**config.mk**
```make
export PLATFORM = ihp-sg13g2
export DESIGN_NAME = popcount_accum
export DESIGN_NICKNAME = d
export VERILOG_FILES = /design/src/rtl/popcount_accum.sv
export SDC_FILE = /design/constraint.sdc
export NUM_CORES = 1
export LEC_CHECK = 0
export BUFFER_PORTS_ARGS = -buffer_cell sg13g2_buf_2
export CAP_MARGIN = 10
export CORE_MARGIN = 30
export CORE_UTILIZATION = 52
export DETAILED_ROUTE_END_ITERATION = 7
export PLACE_DENSITY = 0.78
export SYNTH_ARGS = -nofsm -noshare
export SYNTH_HDL_FRONTEND = slang
export SYNTH_SLANG_ARGS = --single-unit
```
**constraint.sdc**
```tcl
create_clock -name clk -period 1.5 [get_ports clk]
set_input_delay 0.075 -clock clk [delete_from_list [all_inputs] [get_ports clk]]
set_output_delay 0.075 -clock clk [all_outputs]
set_load 0.02 [all_outputs]
```
**src/rtl/popcount_accum.sv**
```systemverilog
// popcount_accum: streams WIDTH-bit words, registers the population count of
// each accepted word and accumulates those counts over a frame. The frame
// total saturates at 2^ACC_W-1. It is presented on a held result handshake
// together with the frame's word count and a sticky saturation flag.
//
// Handshake semantics (both interfaces): a transfer happens on a rising edge
// where valid && ready. A producer holding valid keeps its payload stable
// until that edge. in_ready is registered and depends only on internal state.
// out_valid, once raised, stays high with stable out_sum/out_words/out_sat
// until the edge where out_ready is sampled high.
module popcount_accum #(
    parameter int WIDTH     = 10,
    parameter int ACC_W     = 16,
    parameter int FRAME_LEN = 20
) (
    input  logic                             clk,
    input  logic                             rst_n,
    input  logic                             in_valid,
    input  logic [WIDTH-1:0]                 in_data,
    input  logic                             in_last,
    output logic                             in_ready,
    output logic                             pc_valid,
    output logic [$clog2(WIDTH+1)-1:0]       pc_data,
    output logic                             out_valid,
    output logic [ACC_W-1:0]                 out_sum,
    output logic [$clog2(FRAME_LEN+1)-1:0]   out_words,
    output logic                             out_sat,
    input  logic                             out_ready
);

    localparam int CNT_W = $clog2(WIDTH + 1);
    localparam int WC_W  = $clog2(FRAME_LEN + 1);

    // ACCUM takes words. DRAIN lets the last registered popcount land in the
    // accumulator. LOAD copies the settled totals into the result registers.
    // HOLD presents the result until it is taken.
    typedef enum logic [1:0] {
        ST_ACCUM = 2'd0,
        ST_DRAIN = 2'd1,
        ST_LOAD  = 2'd2,
        ST_HOLD  = 2'd3
    } state_e;

    state_e                 state_q;

    // Per-word stage registers
    logic                   pc_valid_q;
    logic [CNT_W-1:0]       pc_data_q;
    logic [CNT_W-1:0]       ones_d;

    // Frame accumulation registers
    logic [ACC_W-1:0]       acc_q,  acc_d;
    logic                   sat_q,  sat_d;
    logic [WC_W-1:0]        wcnt_q, wcnt_d;
    logic [ACC_W:0]         acc_sum;

    // Registered handshake and result outputs
    logic                   in_ready_q;
    logic                   out_valid_q;
    logic [ACC_W-1:0]       out_sum_q;
    logic [WC_W-1:0]        out_words_q;
    logic                   out_sat_q;

    // Transfer qualifiers
    logic                   accept;
    logic                   closing;
    logic                   result_taken;

    assign accept       = in_valid && in_ready_q;
    // The word that fills the frame closes it even without in_last.
    assign closing      = accept && (in_last || (wcnt_q == WC_W'(FRAME_LEN - 1)));
    assign result_taken = (state_q == ST_HOLD) && out_valid_q && out_ready;

    // Count the ones of the incoming word.
    always_comb begin
        ones_d = '0;
        for (int i = 0; i < WIDTH; i++) begin
            ones_d = ones_d + CNT_W'(in_data[i]);
        end
    end

    // Register the popcount of each accepted word as a one-cycle pulse.
    always_ff @(posedge clk or negedge rst_n) begin
        if (!rst_n) begin
            pc_valid_q <= 1'b0;
            pc_data_q  <= '0;
        end else begin
            pc_valid_q <= accept;
            if (accept) begin
                pc_data_q <= ones_d;
            end
        end
    end

    // Next frame totals: add the registered popcount with saturation, count
    // accepted words, and clear everything once the result has been taken.
    always_comb begin
        acc_sum = {1'b0, acc_q} + (ACC_W + 1)'(pc_data_q);
        acc_d   = acc_q;
        sat_d   = sat_q;
        wcnt_d  = wcnt_q;
        if (pc_valid_q) begin
            if (acc_sum[ACC_W]) begin
                acc_d = '1;
                sat_d = 1'b1;
            end else begin
                acc_d = acc_sum[ACC_W-1:0];
            end
        end
        if (accept) begin
            wcnt_d = wcnt_q + WC_W'(1);
        end
        if (result_taken) begin
            acc_d  = '0;
            sat_d  = 1'b0;
            wcnt_d = '0;
        end
    end

    // Hold the frame accumulator, sticky saturation flag and word counter.
    always_ff @(posedge clk or negedge rst_n) begin
        if (!rst_n) begin
            acc_q  <= '0;
            sat_q  <= 1'b0;
            wcnt_q <= '0;
        end else begin
            acc_q  <= acc_d;
            sat_q  <= sat_d;
            wcnt_q <= wcnt_d;
        end
    end

    // Frame control FSM with registered in_ready and result outputs.
    always_ff @(posedge clk or negedge rst_n) begin
        if (!rst_n) begin
            state_q     <= ST_ACCUM;
            in_ready_q  <= 1'b0;
            out_valid_q <= 1'b0;
            out_sum_q   <= '0;
            out_words_q <= '0;
            out_sat_q   <= 1'b0;
        end else begin
            case (state_q)
                ST_ACCUM: begin
                    if (closing) begin
                        in_ready_q <= 1'b0;
                        state_q    <= ST_DRAIN;
                    end else begin
                        in_ready_q <= 1'b1;
                    end
                end
                ST_DRAIN: begin
                    // The closing word's popcount is being added this cycle.
                    in_ready_q <= 1'b0;
                    state_q    <= ST_LOAD;
                end
                ST_LOAD: begin
                    in_ready_q  <= 1'b0;
                    out_sum_q   <= acc_q;
                    out_words_q <= wcnt_q;
                    out_sat_q   <= sat_q;
                    out_valid_q <= 1'b1;
                    state_q     <= ST_HOLD;
                end
                ST_HOLD: begin
                    if (result_taken) begin
                        out_valid_q <= 1'b0;
                        in_ready_q  <= 1'b1;
                        state_q     <= ST_ACCUM;
                    end
                end
                default: begin
                    in_ready_q  <= 1'b0;
                    out_valid_q <= 1'b0;
                    state_q     <= ST_ACCUM;
                end
            endcase
        end
    end

    assign in_ready  = in_ready_q;
    assign pc_valid  = pc_valid_q;
    assign pc_data   = pc_data_q;
    assign out_valid = out_valid_q;
    assign out_sum   = out_sum_q;
    assign out_words = out_words_q;
    assign out_sat   = out_sat_q;

endmodule

```
==> results.py, run 1 <==
metrics = {
    "floorplan": {
        "die_h_um": 160,
        "core-area_um2": 9770,
        "die_x_um": 160,
        "initial_core_util_pct": 52.9,
        "row_count": 26,
        "dieArea_um2": 25500,
        "n_tap_cell": 0,
        "ios": 44,
    },
    "yosys": {
        "post_synth.cell_area_avg_um2": 17.4,
        "synth_cell_type_count": 29,
        "yosysSeqAreaShare_pct": 50.2,
        "yosysWarnings": 1,
        "synthCells": 297,
        "synthesis.area_um2": 5170,
        "ys_ff_latch": 53,
        "syn_nets": 312,
    },
    "clock_tree": {
        "cts_hold_buf": 0,
        "cts-root-buf": "buf_4",
        "cts_sinks": 53,
        "clock_latency_ps": 220,
        "tritoncts": "built",
        "path_clk_slew_ps": 50,
        "cts_buffer_depth": 2,
        "h-tree-depth": 3,
        "numCtsBuffers": 9,
    },
    "layout": {
        "final_common_cell": "dfrbpq_1",
        "fin_util_pct": 60.9,
        "antenna_cells": 0,
        "area_growth_pct": 15.1,
        "drive_gt1_share_pct": 17.0,
        "final_cell_mix": "dfrbpq_1 (51), buf_2 (46), buf_1 (38)",
        "fin_nets": 396,
    },
    "worst_setup_path": {
        "endpoint_kind": "flip-flop",
        "crit_path_start_kind": "flip-flop",
        "r2r-start": "acc_q[0]",
        "reg2reg_to": "acc_q[9]",
        "rr_worst_depth": 8,
        "required_ps": 1610,
        "worstSetupPathType": "flip-flop to flip-flop",
        "critPathMaxFanout": 7,
        "r2r_slack_ps": 80,
        "critPathArrivalTime_ps": 1530,
    },
    "detailed_routing": {
        "drt_first_pass_iters": 4,
        "wl_per_cell_um": 23.1,
        "num_vias": 2355,
        "drt-vias-per-instance": 6.16,
        "dr.first_iter.drc_count": 128,
        "wl_um": 8840,
        "drc": 0,
        "ant_nets": 0,
    },
    "pwr": {
        "pwr-share-comb_pct": 26.7,
        "seqPwrFrac_pct": 61.2,
        "p_per_area_nw_per_um2": 692,
        "p_int_mw": 3.10,
        "clkPwrFrac_pct": 12.1,
        "switching_share_pct": 24.8,
        "leakage_nw": 265,
        "p_total_mw": 4.12,
        "power_switching_mw": 1.02,
        "vdd_drop_max_v": 0.00586,
    },
    "sta": {
        "max_freq_mhz": 704,
        "relSlewSlack_pct": 89.6,
        "finalMaxSlewViolations": 0,
        "hold_viol": 0,
        "clock_skew_ps": 4.22,
        "rsz0062_at_grt": "true",
        "period_share_pct": 94.7,
        "period_needed_ps": 1420,
        "setup_viol_count_final": 0,
        "max_slew.worst_pin.slew_ps": 260,
        "drv_fanout": 0,
    },
    "min_path": {
        "whs_path_depth": 3,
        "hp-class": "input port to flip-flop",
        "hold_path_end": "pc_data[3]",
        "hp-start": "in_data[4]",
    },
    "placement": {
        "gp_congestion": 0.490,
        "hpwl_um": 7090,
        "port_buffers": 43,
    },
    "global_routing": {
        "grt_pass1_wl_um": 14100,
        "antenna_found_initial": 0,
        "grt_usage_pct": 4.67,
        "grt_pass1_vias": 2287,
        "grt_max_degree": 9,
        "grt-ovfl-total": 0,
    },
    "run": {
        "drv_cap": 0,
    },
    "run_status": {
        "outcome": "complete, no violations",
    },
}
==> critical path, stage by stage (launching register included) <==
cell,delay [ps]
dfrbpq_2,210
a21o_1,130
a221oi_1,130
o21ai_1,170
a21oi_2,120
nor2_2,160
and4_1,200
xnor2_1,110
a21oi_1,80
==> power groups by stage <==
| stage | Combinational, mW | Sequential [mW] | Clock, mW |
|---|---|---|---|
| after floorplan | 0.618 | 2.60 | 0 |
| after global placement | 1.05 | 2.53 | 0 |
| after detailed placement | 1.09 | 2.54 | 0 |
| after CTS | 1.09 | 2.52 | 0.521 |
| after global routing | 1.22 | 2.55 | 0.568 |
| final | 1.10 | 2.52 | 0.499 |
==> sequential cells by signal, indices dropped and copies added, names as in the netlist <==
signal,count
wcnt_q,5
acc_q,16
in_ready,1
sat_q,1
pc_valid,1
state_q,2
out_sum,16
pc_data,4
out_sat,1
out_words,5
out_valid,1
==> synth_stat cells <==
library cell | number | area share (%)
dfrbpq_1 | 53 | 50
a21oi_1 | 30 | 5.3
nand2_1 | 24 | 3.4
nor2_1 | 21 | 2.9
mux2_1 | 19 | 6.7
o21ai_1 | 19 | 3.3
xnor2_1 | 17 | 4.8
xor2_1 | 13 | 3.7
buf_1 | 12 | 1.7
inv_1 | 12 | 1.3
nand3_1 | 9 | 1.6
a21o_1 | 7 | 1.7
nand4_1 | 7 | 1.5
nor3_1 | 7 | 1.2
a221oi_1 | 6 | 1.7
and4_1 | 6 | 1.7
nand2b_1 | 6 | 1.1
and2_1 | 5 | 0.88
and3_1 | 4 | 0.98
or2_1 | 4 | 0.70
nand3b_1 | 3 | 0.74
nor4_1 | 3 | 0.63
a22oi_1 | 2 | 0.42
nand2_2 | 2 | 0.42
nor2b_1 | 2 | 0.35
and3_2 | 1 | 0.25
mux2_2 | 1 | 0.39
nor3_2 | 1 | 0.32
or4_1 | 1 | 0.28
==> area by class of cell <==
type	instances	area, um2
Clock buffer	9	131
Inverter	12	65.3
Multi-Input combinational cell	220	2430
Timing Repair Buffer	85	708
Sequential cell	53	2600
Clock inverter	3	16.3
Fill cell	524	3820
==> cell families (layout without fill, tap and decap cells) <==
logic type | count (synthesis) | count (layout) | synth area share, %
and+or+nand+nor | 106 | 106 | 18.9
muxes | 20 | 20 | 7.06
buffers and inverters | 24 | 109 | 2.95
AOI/OAI and AO/OA | 64 | 64 | 12.4
DFF | 53 | 53 | 50.2
xor gates and xnor gates | 30 | 30 | 8.43
==> metal layers <==
layer	global-route usage, %	vias up	wire [um]
Metal1	-	1256	-
Metal2	12.3	1052	4880
Metal3	6.94	47	3720
Metal4	0	0	246
Metal5	0	-	0
==> worst max path at each step <==
stage | from | end | depth (start not counted)
after floorplan | pc_data[0] | acc_q[5] | 8
after global placement | in_data[7] | pc_data[2] | 10
after detailed placement | in_data[7] | pc_data[1] | 11
after CTS | acc_q[0] | acc_q[7] | 9
after global routing | acc_q[0] | acc_q[1] | 8
final | acc_q[0] | acc_q[9] | 8
==> stage by stage <==
stage | hold WS, ps | cell area, um2 | cells | setup slack, ps | setup TNS [ps]
after floorplan | 172 | 5170 | 297 | 1.96 | 0
after global routing | 44.2 | 5950 | 382 | -64.9 | -609
final | 53.1 | 5950 | 382 | 79.6 | 0
after detailed placement | 277 | 5760 | 366 | -63.7 | -213
after global placement | 274 | 5760 | 366 | 22.6 | 0
after CTS | 43.7 | 5910 | 378 | 20.4 | 0
==> repair_timing <==
action / 4_1_cts / 5_1_grt
pin swaps: 0 / 6
gates resized for setup: 2 / 3
hold endpoints to repair: 0 / 0
setup buffers: 0 / 4
setup endpoints to repair: 5 / 17
Power figures use the tool's default switching activity.
==> run 2: changes to the inputs <==
SETUP_SLACK_MARGIN = 0.5   (was unset)
==> results.py, run 2 (synthesized netlist as in run 1, its figures left out) <==
metrics = {
    "placement": {
        "post-place-ws_ps": -45.5,
        "hpwl_um": 7020,
        "port_buffers": 43,
        "dp_cells": 358,
        "gp_congestion": 0.494,
    },
    "sta": {
        "setup_viol_count_final": 0,
        "finalMaxSlewViolations": 0,
        "setup_slack_ps": 180,
        "hold_viol": 0,
        "rsz0062_at_grt": "true",
        "drv_fanout": 0,
        "fin_setup_tns_ps": 0,
        "max_freq_mhz": 757,
        "period_share_pct": 88.0,
        "hold_slack_ps": 45.0,
        "period_needed_ps": 1320,
        "max_slew.worst_pin.slew_ps": 248,
        "clock_skew_ps": 4.94,
        "relSlewSlack_pct": 90.1,
    },
    "floorplan": {
        "dieArea_um2": 25500,
        "row_count": 26,
        "core-area_um2": 9770,
        "ios": 44,
        "die_h_um": 160,
        "initial_core_util_pct": 52.9,
        "die_x_um": 160,
        "n_tap_cell": 0,
    },
    "detailed_routing": {
        "dr.first_iter.drc_count": 168,
        "metal2Wirelength_um": 5540,
        "metal3WireLength_um": 3660,
        "drc": 0,
        "wl_per_cell_um": 23.7,
        "drt-vias-per-instance": 5.87,
        "ant_nets": 0,
        "num_vias": 2324,
        "wl_metal4_um": 164,
        "wl_um": 9390,
        "drt_first_pass_iters": 4,
    },
    "layout": {
        "fin_util_pct": 63.6,
        "multi_input_area_um2": 2500,
        "seqCellArea_um2": 2600,
        "antenna_cells": 0,
        "area_growth_pct": 20.2,
        "final_common_cell": "dfrbpq_1",
        "fillers": 509,
        "fin_nets": 406,
        "final_cells": 396,
        "final_cell_mix": "dfrbpq_1 (50), buf_2 (48), buf_1 (46)",
        "drive_gt1_share_pct": 21.7,
    },
    "global_routing": {
        "grt_usage_pct": 4.97,
        "antenna_found_initial": 0,
        "grt_pass1_wl_um": 14800,
        "grt_pass1_vias": 2339,
        "grt-ovfl-total": 0,
        "grt_max_degree": 9,
    },
    "pwr": {
        "p_per_area_nw_per_um2": 679,
        "leakage_nw": 253,
        "vdd_drop_max_v": 0.00384,
    },
    "worst_setup_path": {
        "crit_path_end": "acc_q[7]",
        "endpoint_kind": "flip-flop",
        "cp_num_cells": 10,
        "path_delay_family": "compound AO/OA/AOI/OAI gates",
        "path_buf_inv": 2,
        "rr_worst_depth": 10,
        "setup.worst_path.start": "pc_data[0]",
        "worstSetupPathType": "flip-flop to flip-flop",
        "reg2reg_to": "acc_q[7]",
        "crit_path_start_kind": "flip-flop",
        "cpMaxStageDelayCell": "dfrbpq_2",
        "r2r-start": "pc_data[0]",
        "cpPeakStageDelay_ps": 200,
        "required_ps": 1620,
        "critPathArrivalTime_ps": 1440,
        "r2r_slack_ps": 180,
        "worstPathCellList": "a21o_1 -> a221oi_1 -> buf_1 -> nor3_2 -> a21oi_2 -> nor2_2 -> buf_1 -> nand2_1 -> xor2_1 -> a21oi_2",
        "critPathMaxFanout": 8,
    },
    "run": {
        "drv_cap": 0,
    },
    "run_status": {
        "outcome": "complete, no violations",
    },
    "clock_tree": {
        "cts_buffer_depth": 2,
        "numCtsBuffers": 9,
        "cts_hold_buf": 0,
        "clock_latency_ps": 230,
        "tritoncts": "built",
        "cts-root-buf": "buf_4",
        "h-tree-depth": 3,
        "path_clk_slew_ps": 50,
        "cts_sinks": 53,
    },
    "min_path": {
        "hp-class": "input port to flip-flop",
    },
}
run 2: worst min path at each step:
stage,endpoint,depth (start not counted),slack (ps),startpoint
finish,pc_data[3],3,40,in_data[4]
global route,pc_data[3],3,20,in_data[4]
CTS,pc_data[3],3,40,in_data[4]
detailed placement,out_words[4],2,280,out_words[4]
global placement,out_words[4],2,270,out_words[4]
floorplan,acc_q[0],0,170,rst_n
run 2: worst register-to-register path, delay by kind of cell (launching register included):
kind                      cells  stage delay (ps)
and+or+nand+nor               3              180
xor gates and xnor gates      1              120
buffers and inverters         2              210
AOI/OAI and AO/OA             4              490
DFF                           1              200
run 2: stage by stage:
stage | total power, mW | instance area, um2
2_1_floorplan | 3.23 | 5180
3_3_place_gp | 3.57 | 5710
3_5_place_dp | 3.60 | 5710
4_1_cts | 4.20 | 6050
5_1_grt | 4.44 | 6210
6_report | 4.22 | 6210
run 2: layout make-up:
class	instances	share of cell area [%]
clock buffer	13	2.57
multi-input combinational	220	40.2
inverter	12	1.08
clock inverter	3	0.263
sequential	53	41.9
timing repair buffer	95	14.0
run 2: where the power goes:
| group | internal, mW | switching (mW) | total (mW) |
|---|---|---|---|
| Combinational | 0.550 | 0.603 | 1.15 |
| Sequential | 2.35 | 0.162 | 2.51 |
| Clock | 0.257 | 0.302 | 0.559 |
| Total | 3.15 | 1.07 | 4.22 |
run 2: metal layers:
layer   vias up  share of wire, %  global-route usage [%]
Metal5        -              0.24                       0
Metal4        3               1.7                       0
Metal2      989                59                    13.8
Metal1     1285                 -                       -
Metal3       47                39                    6.84
run 2: repair_timing:
item                                    in CTS  in global routing
gates resized for setup                     11                 19
endpoints found under the setup margin      29                 22
setup buffers                               14                  8
pin swaps                                   17                 14
==> run 3: changes to the inputs <==
ABC_CLOCK_PERIOD_IN_PS = 1400   (was unset)
CORE_MARGIN = 20   (was 30)
CORE_UTILIZATION = 57   (was 52)
PLACE_DENSITY = 0.81   (was 0.78)
clock period = 1.4 ns   (was 1.5 ns; I/O delays follow)
==> results.py, run 3 (synthesized netlist as in run 1, its figures left out) <==
metrics = {
    "run_status": {
        "outcome": "complete, no violations",
    },
    "pwr": {
        "leakage_nw": 185,
        "p_per_area_nw_per_um2": 728,
        "vdd_drop_max_v": 0.00693,
    },
    "floorplan": {
        "die_h_um": 135,
        "initial_core_util_pct": 59.9,
        "core-area_um2": 8620,
        "row_count": 24,
        "ios": 44,
        "dieArea_um2": 18300,
        "die_x_um": 135,
        "n_tap_cell": 0,
    },
    "sta": {
        "setup_viol_count_final": 0,
        "drv_fanout": 0,
        "max_freq_mhz": 758,
        "relSlewSlack_pct": 91.1,
        "finalMaxSlewViolations": 0,
        "rsz0062_at_grt": "true",
        "max_slew.worst_pin.slew_ps": 224,
        "period_share_pct": 94.2,
        "period_needed_ps": 1320,
        "hold_viol": 0,
        "setup_slack_ps": 81.0,
        "clock_skew_ps": 4.71,
    },
    "worst_setup_path": {
        "reg2reg_to": "acc_q[11]",
        "crit_path_start_kind": "flip-flop",
        "cpPeakStageDelay_ps": 200,
        "worstPathCellList": "a21o_1 -> a221oi_1 -> o21ai_1 -> a21oi_2 -> nor2_2 -> nand3_1 -> xor2_1 -> a21oi_1",
        "required_ps": 1500,
        "critPathArrivalTime_ps": 1420,
        "critPathMaxFanout": 8,
        "worstSetupPathType": "flip-flop to flip-flop",
        "endpoint_kind": "flip-flop",
        "r2r-start": "acc_q[0]",
        "r2r_slack_ps": 80,
        "rr_worst_depth": 8,
        "cpMaxStageDelayCell": "dfrbpq_2",
    },
    "clock_tree": {
        "numCtsBuffers": 9,
        "tritoncts": "built",
        "cts_buffer_depth": 2,
        "clock_latency_ps": 230,
        "cts-root-buf": "buf_4",
        "h-tree-depth": 3,
        "cts_sinks": 53,
        "cts_hold_buf": 0,
        "path_clk_slew_ps": 50,
    },
    "global_routing": {
        "grt_pass1_wl_um": 14100,
        "grt-ovfl-total": 0,
        "grt_max_degree": 9,
        "grt_usage_pct": 6.77,
        "antenna_found_initial": 0,
        "grt_pass1_vias": 2369,
    },
    "placement": {
        "post-place-ws_ps": -104,
        "dp_cells": 366,
        "gp_congestion": 0.485,
        "dpl_cell_area_um2": 5760,
        "port_buffers": 43,
        "hpwl_um": 6680,
    },
    "detailed_routing": {
        "drc": 0,
        "drt-vias-per-instance": 5.87,
        "wl_um": 8730,
        "ant_nets": 0,
        "drt_first_pass_iters": 4,
        "dr.first_iter.drc_count": 124,
        "metal2Wirelength_um": 5220,
        "wl_metal4_um": 171,
        "metal3WireLength_um": 3340,
        "top_layer_used": "Metal4",
        "wl_per_cell_um": 21.9,
        "num_vias": 2338,
    },
    "layout": {
        "fillers": 411,
        "area_growth_pct": 20.2,
        "fin_nets": 408,
        "antenna_cells": 0,
        "final_cells": 398,
        "final_cell_mix": "buf_2 (52), dfrbpq_1 (49), buf_1 (44)",
        "finalInstanceArea_um2": 6210,
        "final_common_cell": "buf_2",
        "drive_gt1_share_pct": 22.1,
    },
    "run": {
        "drv_cap": 0,
    },
    "min_path": {
        "hp-start": "in_data[4]",
        "hold_path_end": "pc_data[3]",
        "whs_path_depth": 3,
        "hp-class": "input port to flip-flop",
    },
}
run 3: worst max path at each step:
stage                     from         end
finish                acc_q[0]   acc_q[11]
global route          acc_q[0]   acc_q[11]
CTS                   acc_q[0]    acc_q[5]
detailed placement  in_data[9]  pc_data[2]
global placement    in_data[9]  pc_data[2]
floorplan           in_data[9]  pc_data[2]
run 3: report_power, final:
part	total, mW	internal [mW]	switching [mW]
registers	2.69	2.52	0.172
logic	1.24	0.607	0.630
clock network	0.597	0.276	0.321
run 3: through the flow:
step           hold slack, ps  utilization, %  total power [mW]  setup TNS [ps]
6_report                 53.2            72.0              4.52               0
5_1_grt                  38.4            72.0              4.74           -21.5
4_1_cts                  45.7            70.5              4.49               0
3_5_place_dp              278            66.9              3.86            -184
3_3_place_gp              275            66.9              3.82           -73.4
2_1_floorplan             167               -              3.47           -71.2
run 3: layout make-up:
class,count,area (um2),share of cell area (%)
multi-input cells,220,2470,39.8
clock inverters,3,16.3,0.263
inverters,12,67.1,1.08
clock buffers,13,160,2.57
flip-flops and latches,53,2600,41.9
repair buffers,97,893,14.4
run 3: layer usage:
| metal | vias up | global-route usage (%) |
|---|---|---|
| Metal1 | 1283 | - |
| Metal2 | 1019 | 19.0 |
| Metal3 | 36 | 9.27 |
| Metal4 | 0 | 0 |
| Metal5 | - | 0 |
run 3: timing repair:
item                       4_1_cts  5_1_grt
pin swaps                       18        9
resized for setup               12       18
setup endpoints to repair       36       31
gates cloned                     0        0
setup buffers                    9        7
run 3: worst max-delay path, delay by kind of cell, from the launching register on:
family,cells,cell delay [ps]
xor+xnor,1,130
flops,1,200
simple gates,2,310
compound gates,5,550
